<file path="src/rtl/alu_arbiter.sv">
// Two-requester round-robin front end for a single shared, registered ALU.
// Each legal operation takes a four-cycle IDLE/EXEC/CAPT/RESP round trip; op 7 is answered at once.
module alu_arbiter #(
   parameter int unsigned FIRST = 0
) (
   input  logic        clk,
   input  logic        reset,
   input  logic        req0,
   input  logic        req1,
   input  logic [31:0] a0,
   input  logic [31:0] b0,
   input  logic [31:0] a1,
   input  logic [31:0] b1,
   input  logic [2:0]  op0,
   input  logic [2:0]  op1,
   output logic [31:0] alu_in1,
   output logic [31:0] alu_in2,
   output logic [2:0]  alu_op,
   input  logic [31:0] alu_out,
   input  logic        alu_zero,
   output logic [31:0] result,
   output logic        zero,
   output logic        err,
   output logic        done0,
   output logic        done1,
   output logic        busy
);

   typedef enum logic [1:0] {StIdle, StExec, StCapt, StResp} state_e;

   localparam logic       LastRst = (FIRST == 0) ? 1'b1 : 1'b0;
   localparam logic [2:0] OpIllegal = 3'd7;

   state_e      state_q, state_d;
   logic [31:0] in1_q, in1_d, in2_q, in2_d;
   logic [2:0]  op_q, op_d;
   logic [31:0] result_q, result_d;
   logic        zero_q, zero_d;
   logic        err_q, err_d;
   logic        done0_q, done0_d;
   logic        done1_q, done1_d;
   logic        busy_q, busy_d;
   logic        owner_q, owner_d;
   logic        last_q, last_d;

   logic        grant;
   logic [31:0] sel_a, sel_b;
   logic [2:0]  sel_op;

   // Contested requests go to whoever was not served last; otherwise to the sole requester.
   always_comb begin
      if (req0 && req1) begin
         grant = ~last_q;
      end else begin
         grant = req1;
      end
      sel_a  = grant ? a1 : a0;
      sel_b  = grant ? b1 : b0;
      sel_op = grant ? op1 : op0;
   end

   always_comb begin
      state_d  = state_q;
      in1_d    = in1_q;
      in2_d    = in2_q;
      op_d     = op_q;
      result_d = result_q;
      zero_d   = zero_q;
      err_d    = err_q;
      done0_d  = 1'b0;
      done1_d  = 1'b0;
      owner_d  = owner_q;
      last_d   = last_q;

      unique case (state_q)
         StIdle: begin
            if (req0 || req1) begin
               owner_d = grant;
               if (sel_op == OpIllegal) begin
                  // ALU registers are left alone; the requester is answered immediately.
                  result_d = 32'd0;
                  zero_d   = 1'b0;
                  err_d    = 1'b1;
                  done0_d  = ~grant;
                  done1_d  = grant;
                  state_d  = StResp;
               end else begin
                  in1_d   = sel_a;
                  in2_d   = sel_b;
                  op_d    = sel_op;
                  state_d = StExec;
               end
            end
         end
         StExec: begin
            state_d = StCapt;
         end
         StCapt: begin
            result_d = alu_out;
            zero_d   = alu_zero;
            err_d    = 1'b0;
            done0_d  = ~owner_q;
            done1_d  = owner_q;
            last_d   = owner_q;
            state_d  = StResp;
         end
         StResp: begin
            state_d = StIdle;
         end
         default: begin
            state_d = StIdle;
         end
      endcase

      busy_d = (state_d != StIdle);
   end

   always_ff @(posedge clk) begin
      if (reset) begin
         state_q  <= StIdle;
         in1_q    <= 32'd0;
         in2_q    <= 32'd0;
         op_q     <= 3'd0;
         result_q <= 32'd0;
         zero_q   <= 1'b0;
         err_q    <= 1'b0;
         done0_q  <= 1'b0;
         done1_q  <= 1'b0;
         busy_q   <= 1'b0;
         owner_q  <= 1'b0;
         last_q   <= LastRst;
      end else begin
         state_q  <= state_d;
         in1_q    <= in1_d;
         in2_q    <= in2_d;
         op_q     <= op_d;
         result_q <= result_d;
         zero_q   <= zero_d;
         err_q    <= err_d;
         done0_q  <= done0_d;
         done1_q  <= done1_d;
         busy_q   <= busy_d;
         owner_q  <= owner_d;
         last_q   <= last_d;
      end
   end

   assign alu_in1 = in1_q;
   assign alu_in2 = in2_q;
   assign alu_op  = op_q;
   assign result  = result_q;
   assign zero    = zero_q;
   assign err     = err_q;
   assign done0   = done0_q;
   assign done1   = done1_q;
   assign busy    = busy_q;

endmodule

</file>
<file path="config.mk">
export PLATFORM = asap7
export DESIGN_NAME = alu_arbiter
export DESIGN_NICKNAME = d
export VERILOG_FILES = /design/src/rtl/alu_arbiter.sv
export SDC_FILE = /design/constraint.sdc
export NUM_CORES = 1
export LEC_CHECK = 0
export BUFFER_PORTS_ARGS = -buffer_cell BUFx2_ASAP7_75t_R
export CAP_MARGIN = 20
export CORE_ASPECT_RATIO = 0.7
export CORE_MARGIN = 0.75
export CORE_UTILIZATION = 40
export CORNER = TC
export DETAILED_ROUTE_END_ITERATION = 10
export GPL_ROUTABILITY_DRIVEN = 1
export PLACE_DENSITY = 0.66
export SLEW_MARGIN = 20
export SYNTH_ARGS = -nofsm -noshare
export SYNTH_HDL_FRONTEND = slang
export SYNTH_SLANG_ARGS = --single-unit
</file>
<file path="constraint.sdc">
# times in ps, capacitances in fF
create_clock -name clk -period 370 [get_ports clk]
set_input_delay 18.5 -clock clk [delete_from_list [all_inputs] [get_ports clk]]
set_output_delay 18.5 -clock clk [all_outputs]
set_load 10 [all_outputs]
</file>
# Yosys cells after proc, flatten, opt, wreduce, memory -nomap -nowiden
# Index checks and enable logic that the tools add are counted.
# word_totals
ff_bits	108
ram_bits	0
wordCells	52
romBits	0
latch_bits	0
out_inout_bits	104
inputBits	171
n_memories	0
# op_classes
muxes	22
n_reduce_logical	8
div	0
order_cmp	0
add_sub_neg	0
bitwise_logic	4
n_eq_ne	6
n_mul	0
n_shift	0
# ops
operator	n
32-bit two-way mux	4
32-bit one-hot mux with 2 select lines	1
1-bit two-way mux	9
1-bit one-hot mux with 2 select lines	4
2-bit one-hot mux with 4 select lines	1
3-bit AND reduction	2
2-bit equality test, second input constant	2
2-bit two-way mux	2
2-bit inequality test, second input constant	2
1-bit inverter	4
2-bit nonzero test	2
3-bit equality test, second input constant	1
3-bit two-way mux	1
2-bit by 1-bit equality test with 1-bit output, second input constant	1
2-bit logical NOT	1
2-bit AND reduction	1
1-bit logical AND	1
1-bit logical OR	1

# Depth between registers and ports, before layout
# Gate-level depths: netlist of the first run.
# logic_depth
word_depth	8
depth_mapped	8
depth_no_buf	5

# Least setup slack after synthesis of the first run
# OpenSTA, ideal clock, no wires.
# synth_timing
path_type	register to register
from	register state_q[0]
to	register in1_q[25] (netlist: alu_in1[25])
arrival_ps	233.5
setup_time_ps	20.1
stages_incl_launch_ff	8
required_ps	349.9
path_slack_ps	116.3
cell_sequence	DFFHQNx1 > NAND2x2 > AO21x2 > AO211x2 > BUFx6f > BUFx12f > NAND2x1 > OA211x2
# synth_via
elab_chain_cells	2
# synth_rtl
element	line	rtl
from (decl)	34	state_e state_q, state_d;
from (signal assigned)	120	state_q <= StIdle;
from (signal assigned)	133	state_q <= state_d;
2-bit logical NOT	75	unique case (state_q)
3-bit AND reduction (no source line)	-	
to (signal assigned)	134	in1_q <= in1_d;
to (decl)	35	logic [31:0] in1_q, in1_d, in2_q, in2_d;
# Every way passes these cells.
# A chain may end at the register's enable or synchronous reset.

# Worst setup path after layout of the first run
# layout_timing
from	register state_q[1]
to	register in2_q[29] (netlist: alu_in2[29])
# layout_via
elab_chain_cells	2
# layout_rtl
element	line	rtl
2-bit logical NOT	75	
3-bit AND reduction (no source line)	-	
to (signal assigned)	135	in2_q <= in2_d;
to (decl)	35	
# Every way passes these cells.

==> summary.md, run 1 <==
| Metric | Value |
|---|---|
| Top cells by area, synth | `DFFHQNx1, OA211x2, AO21x1, INVx1, AND2x2` |
| Antenna-violating nets left | `0` |
| Nets | `1,247` |
| Pin count of the biggest net entering global routing | `84` |
| Area leader, netlist | `DFFHQNx1` |
| Sw frac | `0.371` |
| Drt first pass iters | `4` |
| Syn_nets | `870` |
| Fin. Hold Viols | `0` |
| Clock Skew | `between 3 and 4 ps` |
| Rel. slew slack | `0.240` |
| Slew Limit Fails | `0` |
| Reg-to-Reg Start | `state_q[1]$_SDFF_PP0_` |
| I/O Pins | `275` |
| Synth top area share | `0.389` |
| Synth async-reset ratio | `0` |
| Port-buffer cells | `274` |
| Share of layout cells above drive strength 1 | `0.571` |
| Startpoint types | `flip-flop` |
| Final Power | `1.09 mW` |
| Die H | `13.4 um` |
| Power density over the cells | `9740 mW/mm^2` |
| ANT cells | `0` |
| # Max-Cap Violations | `0` |
| Worst hold path class | `primary input to flip-flop` |
| Total CTS buffers | `9` |
| VDD IR max | `3.77 mV` |
| Final setup fails | `0` |
| Worst flop-to-flop path endpoint | `alu_in2[29]$_SDFFE_PP0P_` |
| CP peak stage delay | `approximately 84 ps` |
| Worst-margin pin slew | `around 240 ps` |
| Pint | `just under 0.7 mW` |
| Starting DRT DRC Count | `143` |
| Post-DP Area | `100 sq um` |
| Worst skew pair latency | `67 ps` |
| Type of the worst setup path | `flip-flop to flip-flop` |
| Syn. warnings | `1` |
| Gpl congestion | `roughly 0.55` |
| Synth cell count leaders | `INVx1, DFFHQNx1, OA211x2, AO21x1` |
| DIE AREA | `248 sq um` |
| CP Cell Sequence | `NAND2x2 -> AO21x2 -> AO211x2 -> BUFx6f -> NAND2x1 -> OA211x2` |
| Reg2reg setup slack | `17 ps` |
| Max Freq | `2830 MHz` |
| Starting Density | `0.411` |
| Arrival time at the worst endpoint | `407 ps` |
| FF+latch count, synth | `108` |
| Setup crit end kind | `flip-flop` |
| Hold path cells | `4` |
| Vias after detailed routing | `around 7.1k` |
| Crit path max fanout | `83` |
| Sequential element share of the synthesized area | `0.389` |
| Flop pwr share | `0.397` |
| Clock-pin slew on the worst setup and hold paths | `30 ps` |
| Hold Path Sink | `owner_q$_SDFFE_PP0P_` |
| Drt wl/cell | `between 1.5 and 2 um` |
| Post-CTS sizing | `0` |
| Layout Cells excl Fill | `1,167` |
| Run status | `finished, final reports clean` |
| Final worst setup slack | `approximately 17 ps` |
| Postcts setup bufs | `0` |
| H-tree levels | `3` |
| Row count | `43` |
| Final instance area | `112 sq um` |
| Via density | `6.10` |
| Die X-Extent | `18.5 um` |
| R2R depth | `6` |
| Unrepaired setup endpoints after global routing | `no` |
| Setup TNS | `0 ps` |
| Avg Cell Area, Syn | `0.116 sq um` |
| Leakage | `103 nW` |
| Placed Instances | `slightly above 1k` |
| GRT overflow | `0` |
| Final worst-path cycle share | `0.955` |
| Top FF cell, synth | `DFFHQNx1` |
| Fillers | `1,061` |
| Root buf cell | `BUFx4` |
| Clk sinks | `108` |
| DP HPWL | `about 1400 um` |
| Worst path slowest cell | `DFFHQNx1` |
| Clock network power share | `0.220` |
| Drc violations | `0` |
| Core area | `197 sq um` |
| Vias in the first global route | `6,892` |
| Layout area overhead | `38.6%` |
| First-pass GRT wire length | `3160 um` |
| Post-place setup slack | `65.7 ps` |
| Combinational share of power | `0.383` |
| Total track usage | `0.0976` |
| Hold_sp | `req1` |
| Mapped Cells | `699` |
| CTS tree | `built` |
| Clock tree buffer depth | `2` |
| Count leader, synth | `INVx1` |
| Post-Route WL | `approximately 2000 um` |
| Cell Area, Synth | `80.9 sq um` |
| Synth unique cells | `20` |
| Switching power | `0.405 mW` |
| Worst path required time | `424 ps` |
| Fin crit period | `353 ps` |
## timing repair
item,CTS,global route
setup endpoints to repair,0,0
endpoints found under the hold margin,100,1
hold buffers,133,1
## power by group through the flow
stage	Clock, mW	Combinational [mW]	Sequential (mW)
final	0.240	0.419	0.434
after global routing	0.253	0.434	0.436
after global placement	0	0.392	0.449
after detailed placement	0	0.393	0.449
after floorplan	0	0.318	0.445
after CTS	0.244	0.418	0.434
## state kept, by name, summed over array words and instances (netlist names)
| signal | count |
|---|---|
| done0 | 1 |
| result | 32 |
| last_q | 1 |
| err | 1 |
| alu_in2 | 32 |
| state_q | 2 |
| done1 | 1 |
| busy | 1 |
| zero | 1 |
| alu_op | 3 |
| alu_in1 | 32 |
| owner_q | 1 |
## worst max path at each step
stage                     cells after the start                        to                  start  slack (ps)
after floorplan                               7  alu_in1[25]$_SDFFE_PP0P_  state_q[0]$_SDFF_PP0_         116
after global placement                        4  alu_in2[29]$_SDFFE_PP0P_    last_q$_SDFFE_PP1P_          68
after detailed placement                      5   alu_in1[5]$_SDFFE_PP0P_  state_q[1]$_SDFF_PP0_          66
after CTS                                     5   alu_in1[0]$_SDFFE_PP0P_  state_q[1]$_SDFF_PP0_          64
after global routing                          6  alu_in2[29]$_SDFFE_PP0P_  state_q[1]$_SDFF_PP0_          34
final                                         6  alu_in2[29]$_SDFFE_PP0P_  state_q[1]$_SDFF_PP0_          17
## layer usage
metal / routed length, um / track usage / up-vias
M1: - / - / 2991
M4: 259 / 0.0554 / 142
M7: 0 / 0 / -
M2: 828 / 0.227 / 3525
M6: 0 / 0 / 0
M3: 822 / 0.168 / 462
M5: 95 / 0.0303 / 0
## cells in the final DEF, fill, tap and decap left out
master,synthesis,layout
AND2x2,70,70
AND3x1,6,6
AO211x2,1,1
AO21x1,71,71
AO21x2,1,1
BUFx10,0,1
BUFx2,38,408
BUFx24,0,2
BUFx3,9,5
BUFx4,0,9
BUFx4f,0,2
BUFx6f,1,4
DFFHQNx1,108,108
INVx1,141,140
INVx2,0,1
INVx3,0,1
INVx6,0,1
NAND2x1,70,70
NAND2x2,1,1
NOR2x1,1,1
OA211x2,72,72
OA21x2,36,36
OAI21x1,34,34
OAI22x1,1,1
OR2x2,2,2
OR3x1,33,33
## worst max-delay path, delay by kind of cell (launching register included)
kind | cells | cell delay (ps)
compound gates | 3 | 95
flops | 1 | 84
simple gates | 2 | 58
buf+inv | 1 | 30
## final cells by class
type	instances	area, sq um	area share
Sequential cell	108	31.5	0.281
Clock inverter	2	0.190	0.00169
Inverter	141	6.18	0.0551
Clock buffer	14	2.23	0.0199
Multi-Input combinational cell	399	38.8	0.346
Timing Repair Buffer	417	30.8	0.274
Tap cell	86	2.51	0.0224
## cell families after synthesis
logic type	count (synthesis)	synth area share
AO/OA/AOI/OAI	216	0.281
AND/OR/NAND/NOR	183	0.198
flip-flops	108	0.389
buffers and inverters	192	0.132
## metrics by stage
stage | utilization | hold slack, ps
after floorplan | - | 39.0
after global placement | 0.508 | 53.7
after detailed placement | 0.508 | 54.2
after CTS | 0.569 | 0.766
after global routing | 0.570 | 1.45
final | 0.570 | 4.90
Power figures use the tool's default switching activity.
==> run 2, diff against run 1 <==
--- a/config.mk
+++ b/config.mk
@@ -5,6 +5,7 @@
 export SDC_FILE = /design/constraint.sdc
 export NUM_CORES = 1
 export LEC_CHECK = 0
+export ABC_AREA = 1
 export BUFFER_PORTS_ARGS = -buffer_cell BUFx2_ASAP7_75t_R
 export CAP_MARGIN = 20
 export CORE_ASPECT_RATIO = 0.7
==> run 2 against run 1 <==
Effect of this change:
- die area rose by 1.8%
- critical path type unchanged
- maximum frequency increased by 8.0%
- design area up 3.9%
- synthesized area up 2.0%
- worst setup slack improved by 26 ps
- wire length shrank 3.6%
- sequential share of layout area fell by 1.0 points
==> summary.md, run 2 <==
| Metric | Value |
|---|---|
| Run status | `finished, final reports clean` |
| Fin util | `0.573 (+0.00307)` |
| Post-DP Area | `103 sq um (+2.6%)` |
| Setup crit end kind | `flip-flop` |
| Total CTS buffers | `9 (unchanged)` |
| Total track usage | `0.0938 (-0.00379)` |
| CP peak stage delay | `67 ps (-17 ps)` |
| Flop pwr share | `0.360 (-0.037)` |
| Startpoint types | `flip-flop` |
| Sequential element share of the synthesized area | `0.382 (-0.00749)` |
| CP Cell Sequence | `INVx1 -> AOI21x1 -> NAND2x1 -> NAND2x2 -> NOR2x1 -> AO21x2 -> BUFx6f -> OAI21x1 -> BUFx2 -> AOI21x1` |
| Post-Route WL | `1930 um (-3.6%)` |
| Worst-margin pin slew | `165 ps (-78.1 ps)` |
| Die X-Extent | `18.7 um (+0.90%)` |
| Synth async-reset ratio | `0 (unchanged)` |
| Leakage | `98.5 nW (-4.3%)` |
| DIE AREA | `252 sq um (+1.8%)` |
| Syn. warnings | `1 (unchanged)` |
| Unrepaired setup endpoints after global routing | `no` |
| Arrival time at the worst endpoint | `380 ps (-27 ps)` |
| Share of layout cells above drive strength 1 | `0.492 (-0.0791)` |
| Slew Limit Fails | `0 (unchanged)` |
| Sw frac | `0.415 (+0.0439)` |
| Starting Density | `0.406 (-0.00534)` |
| Pin count of the biggest net entering global routing | `46 (-45%)` |
| Count leader, synth | `INVx1` |
| Crit path max fanout | `30 (-64%)` |
| Post-place setup slack | `64.1 ps (-1.61 ps)` |
| Synth unique cells | `22 (+10%)` |
| Synth top area share | `0.382 (-0.00749)` |
| Antenna-violating nets left | `0 (unchanged)` |
| Most used cell, CP | `AOI21x1` |
| Rel. slew slack | `0.484 (+0.244)` |
| Post-CTS sizing | `0 (unchanged)` |
| Clock tree buffer depth | `2 (unchanged)` |
| Gpl congestion | `0.574 (+5.0%)` |
| Die H | `13.5 um (+0.87%)` |
| Worst path required time | `423 ps (about the same)` |
| FF+latch count, synth | `108 (unchanged)` |
| Combinational share of power | `0.433 (+0.050)` |
| Clk sinks | `108 (unchanged)` |
| Reg area | `31.5 sq um (unchanged)` |
| Via density | `5.94 (-2.6%)` |
| ANT cells | `0 (unchanged)` |
| Vias after detailed routing | `6,966 (-2.2%)` |
| DP HPWL | `1450 um (+5.0%)` |
| Synth cell count leaders | `INVx1, DFFHQNx1, AOI21x1, OAI21x1, AO21x1` |
| Nets | `1,250 (+0.24%)` |
| Root buf cell | `BUFx4` |
| I/O Pins | `275 (unchanged)` |
| Power density over the cells | `10,900 mW/mm^2 (+12%)` |
| Commonest non-fill, non-tap cell in the layout | `BUFx2` |
| First-pass GRT wire length | `3080 um (-2.7%)` |
| Avg Cell Area, Syn | `0.122 sq um (+5.0%)` |
| Worst path slowest cell | `DFFHQNx1` |
| Top cells by area, synth | `DFFHQNx1, AOI21x1, OAI21x1, AO21x1, AND2x2` |
| Drt wl/cell | `1.65 um (-4.1%)` |
| H-tree levels | `3 (unchanged)` |
| Post-CTS Hold Fix Bufs | `144 (+8.3%)` |
| Multi-input logic area | `41.3 sq um (+6.5%)` |
| Vias in the first global route | `6,677 (-3.1%)` |
| Starting DRT DRC Count | `99 (-31%)` |
| Row count | `44 (+2.3%)` |
| Setup TNS | `0 ps (unchanged)` |
| Final worst setup slack | `43.0 ps (+26.1 ps)` |
| Final setup fails | `0 (unchanged)` |
| Area leader, netlist | `DFFHQNx1` |
| Worst hold path class | `primary input to flip-flop` |
| Cell Area, Synth | `82.5 sq um (+2.0%)` |
| Pint | `0.742 mW (+7.9%)` |
| # Max-Cap Violations | `0 (unchanged)` |
| GRT overflow | `0 (unchanged)` |
| Top delay family on crit path | `compound AO/OA/AOI/OAI gates` |
| Core area | `203 sq um (+3.3%)` |
| Fillers | `1,070 (+0.85%)` |
| Switching power | `0.526 mW (+30%)` |
| Final instance area | `116 sq um (+3.9%)` |
| Clock Skew | `4.12 ps (+0.164 ps)` |
| Most frequent cells in the layout | `BUFx2, INVx1, DFFHQNx1` |
| Fin. Hold Viols | `0 (unchanged)` |
| Drt first pass iters | `2 (-2)` |
| Worst skew pair latency | `67 ps (about the same)` |
| Type of the worst setup path | `flip-flop to flip-flop` |
| Drc violations | `0 (unchanged)` |
| Layout area overhead | `41.1%` |
| WHS | `3.48 ps (-1.42 ps)` |
| VDD IR max | `3.48 mV (-7.5%)` |
| Mapped Cells | `679 (-2.9%)` |
| Max Freq | `3060 MHz (+8.0%)` |
| Port-buffer cells | `274 (unchanged)` |
| Clock network power share | `0.206 (-0.014)` |
| Final worst-path cycle share | `0.884 (-0.0707)` |
| Syn_nets | `850 (-2.3%)` |
| Fin crit period | `327 ps (-26.1 ps)` |
| Clock-pin slew on the worst setup and hold paths | `32 ps (+2 ps)` |
| CTS tree | `built` |
| Top FF cell, synth | `DFFHQNx1` |
| Postcts setup bufs | `0 (unchanged)` |
| Worst path bufs/invs | `3 (+2)` |
[run 2: worst register-to-register path, stage delays in order, from the launching register on]
cell and delay [ps]:
DFFHQNx1 67, INVx1 17, AOI21x1 22, NAND2x1 24
NAND2x2 18, NOR2x1 14, AO21x2 44, BUFx6f 45
OAI21x1 27, BUFx2 24, AOI21x1 12
[run 2: cell type report]
class	count	share of cell area
Sequential cell	108	0.270
Clock inverter	3	0.00426
Clock buffer	13	0.0209
Timing Repair Buffer	440	0.282
Inverter	121	0.0461
Tap cell	88	0.0220
Multi-Input combinational cell	399	0.355
[run 2: power by group through the flow]
stage | Clock (mW) | Combinational, mW | Sequential [mW]
after floorplan | 0 | 0.427 | 0.468
after global placement | 0 | 0.520 | 0.473
after detailed placement | 0 | 0.522 | 0.473
after CTS | 0.266 | 0.550 | 0.457
after global routing | 0.278 | 0.570 | 0.460
final | 0.262 | 0.549 | 0.457
[run 2: final timing paths]
kind	start	to	slack [ps]	depth (start not counted)
max	last_q$_SDFFE_PP1P_	alu_in2[16]$_SDFFE_PP0P_	43	10
min	alu_out[10]	result[10]$_SDFFE_PP0P_	3	5
max reg2reg	last_q$_SDFFE_PP1P_	alu_in2[16]$_SDFFE_PP0P_	43	10
min reg2reg	alu_in2[15]$_SDFFE_PP0P_	alu_in2[15]$_SDFFE_PP0P_	51	1
[run 2: cells by family after synthesis]
group,after synthesis,synth area share
compound gates,275,0.364
buf+inv,172,0.118
simple gates,124,0.137
flops,108,0.382
[run 2: through the flow]
stage	power, mW	std cells
finish	1.27	1172
global route	1.31	1172
CTS	1.27	1165
detailed placement	0.994	1005
global placement	0.992	1005
floorplan	0.896	679
[run 2: routing by layer]
layer / vias up / GRT usage / routed length [um]
M1: 2947 / - / -
M2: 3441 / 0.224 / 788
M3: 426 / 0.154 / 761
M4: 150 / 0.0538 / 269
M5: 2 / 0.0321 / 115
M6: 0 / 0 / 0
M7: - / 0 / 0
==> run 3, diff against run 2 <==
--- a/config.mk
+++ b/config.mk
@@ -6,15 +6,16 @@
 export NUM_CORES = 1
 export LEC_CHECK = 0
 export ABC_AREA = 1
-export BUFFER_PORTS_ARGS = -buffer_cell BUFx2_ASAP7_75t_R
 export CAP_MARGIN = 20
-export CORE_ASPECT_RATIO = 0.7
+export CORE_ASPECT_RATIO = 0.9
 export CORE_MARGIN = 0.75
 export CORE_UTILIZATION = 40
 export CORNER = TC
 export DETAILED_ROUTE_END_ITERATION = 10
+export DONT_BUFFER_PORTS = 1
 export GPL_ROUTABILITY_DRIVEN = 1
-export PLACE_DENSITY = 0.66
+export PLACE_DENSITY = 0.54
+export SKIP_LAST_GASP = 1
 export SLEW_MARGIN = 20
 export SYNTH_ARGS = -nofsm -noshare
 export SYNTH_HDL_FRONTEND = slang
==> run 3 against run 2 <==
Effect of this change:
- global-route usage fell by 0.94 points
- sequential power barely moved
- via count fell by 8.0%
- hold slack got worse by 0.54 ps
- largest power group unchanged
==> summary.md, run 3 (synthesis results as in run 2) <==
| Metric | Value |
|---|---|
| Drt first pass iters | `2 (unchanged)` |
| Starting Density | `0.404 (-0.00151)` |
| Fin crit period | `336 ps (+9.28 ps)` |
| Rel. slew slack | `0.526 (+0.0417)` |
| DP HPWL | `1280 um (-12%)` |
| Vias after detailed routing | `6,409 (-8.0%)` |
| Total track usage | `0.0845 (-0.00936)` |
| Wire length on M3 | `890 um (+17%)` |
| Fin. Hold Viols | `0 (unchanged)` |
| # Max-Cap Violations | `0 (unchanged)` |
| Final worst-path cycle share | `0.909 (+0.0251)` |
| Commonest non-fill, non-tap cell in the layout | `BUFx2` |
| Arrival time at the worst endpoint | `393 ps (+12 ps)` |
| Routed M2 length | `633 um (-20%)` |
| ANT cells | `0 (unchanged)` |
| Max Freq | `2970 MHz (-2.8%)` |
| Clock tree buffer depth | `2 (unchanged)` |
| Antenna-violating nets left | `0 (unchanged)` |
| Port-buffer cells | `0 (-100%)` |
| I/O Pins | `275 (unchanged)` |
| Die H | `15.1 um (+12%)` |
| Vias in the first global route | `6,098 (-8.7%)` |
| Layout area overhead | `26.0%` |
| Post-CTS sizing | `0 (unchanged)` |
| CTS tree | `built` |
| Unrepaired setup endpoints after global routing | `no` |
| Slew Limit Fails | `0 (unchanged)` |
| Pin count of the biggest net entering global routing | `57 (+24%)` |
| Worst hold path class | `primary input to flip-flop` |
| Gpl congestion | `0.533 (-7.3%)` |
| Starting DRT DRC Count | `71 (-28%)` |
| Drc violations | `0 (unchanged)` |
| Clock-pin slew on the worst setup and hold paths | `33 ps (about the same)` |
| H-tree levels | `3 (unchanged)` |
| Crit path max fanout | `35 (+17%)` |
| Leakage | `86.0 nW (-13%)` |
| Share of layout cells above drive strength 1 | `0.401 (-0.0906)` |
| Core area | `204 sq um (+0.37%)` |
| Nets | `1,086 (-13%)` |
| Power density over the cells | `11,100 mW/mm^2 (+2.4%)` |
| Post-Route WL | `1860 um (-3.8%)` |
| Startpoint types | `flip-flop` |
| Root buf cell | `BUFx4` |
| Fin util | `0.510 (-0.0633)` |
| Worst path required time | `426 ps (+3 ps)` |
| Highest routed metal layer | `M5` |
| Final setup fails | `0 (unchanged)` |
| Setup TNS | `0 ps (unchanged)` |
| DIE AREA | `252 sq um (-0.25%)` |
| First-pass GRT wire length | `2770 um (-10%)` |
| Die X-Extent | `16.6 um (-11%)` |
| Setup crit end kind | `flip-flop` |
| Total CTS buffers | `9 (unchanged)` |
| VDD IR max | `3.88 mV (+11%)` |
| Fillers | `984 (-8.0%)` |
| Worst path slowest cell | `DFFHQNx1` |
| Most frequent cells in the layout | `BUFx2, INVx1, DFFHQNx1` |
| Most used cell, CP | `AOI21x1` |
| Worst-margin pin slew | `152 ps (-13.4 ps)` |
| GRT overflow | `0 (unchanged)` |
| CP peak stage delay | `67 ps (about the same)` |
| Via density | `6.28 (+5.7%)` |
| Drt wl/cell | `1.82 um (+11%)` |
| M4 WL post-DR | `198 um (-26%)` |
| Clock Skew | `4.35 ps (+0.230 ps)` |
| Run status | `finished, final reports clean` |
| Type of the worst setup path | `flip-flop to flip-flop` |
| Worst skew pair latency | `67 ps (about the same)` |
| Row count | `50 (+14%)` |
| CP Cell Sequence | `INVx1 -> AOI21x1 -> NAND2x1 -> NAND2x2 -> NOR3x2 -> AOI21x1 -> BUFx6f -> OAI21x1 -> AOI21x1 -> BUFx2 -> BUFx2` |
| Clk sinks | `108 (unchanged)` |
## run 3: cell count changes in the layout (fill, tap and decap cells not counted), moves of 3 or more
| cell | change |
|---|---|
| BUFx24 | -3 |
| BUFx6f | -5 |
| BUFx10 | +4 |
| BUFx2 | -162 |
## run 3: timing repair
action | 4_1_cts | 5_1_grt
setup buffers | 0 | 0
hold buffers | 153 | 109
endpoints found under the hold margin | 104 | 59
## run 3: area by class of cell
class / instances / area (sq um) / area share
Inverter: 121 / 5.37 / 0.0516
Sequential cell: 108 / 31.5 / 0.303
Tap cell: 100 / 2.92 / 0.0280
Timing Repair Buffer: 276 / 21.1 / 0.203
Clock inverter: 3 / 0.321 / 0.00308
Clock buffer: 13 / 1.52 / 0.0146
Multi-Input combinational cell: 399 / 41.3 / 0.397
## run 3: final timing paths
check                     startpoint                      end  slack [ps]  cells past startpoint
max              last_q$_SDFFE_PP1P_   result[7]$_SDFFE_PP0P_          34                     11
min                            a0[6]  alu_in1[6]$_SDFFE_PP0P_           3                      5
max reg2reg      last_q$_SDFFE_PP1P_   result[7]$_SDFFE_PP0P_          34                     11
min reg2reg  alu_in2[8]$_SDFFE_PP0P_  alu_in2[8]$_SDFFE_PP0P_          52                      1
## run 3: through the flow
step | power, mW | cells | area (sq um) | hold WS [ps] | worst slack, ps
after floorplan | 0.896 | 679 | 82.5 | 28.7 | 74.7
after global placement | 0.903 | 740 | 82.6 | 16.8 | 77.3
after detailed placement | 0.906 | 740 | 82.6 | 16.8 | 70.1
after CTS | 1.14 | 909 | 95.6 | -34.2 | 48.8
after global routing | 1.20 | 1020 | 104 | -0.293 | 17.6
final | 1.16 | 1020 | 104 | 2.95 | 33.7
## run 3: critical path: cells and delay by family (launching register included)
kind / cells / cell delay, ps
buf+inv: 4 / 95
flops: 1 / 67
compound gates: 4 / 82
simple gates: 3 / 67
## run 3: metal layers
layer / GRT usage / vias to the layer above
M7: 0 / -
M6: 0 / 0
M5: 0.0370 / 0
M4: 0.0448 / 153
M3: 0.165 / 404
M2: 0.168 / 3233
M1: - / 2619
## run 3: where the power goes
| group | total, mW | internal, mW | switching [mW] |
|---|---|---|---|
| logic | 0.505 | 0.144 | 0.360 |
| clock network | 0.197 | 0.0797 | 0.117 |
| registers | 0.457 | 0.424 | 0.0332 |
| total | 1.16 | 0.648 | 0.511 |
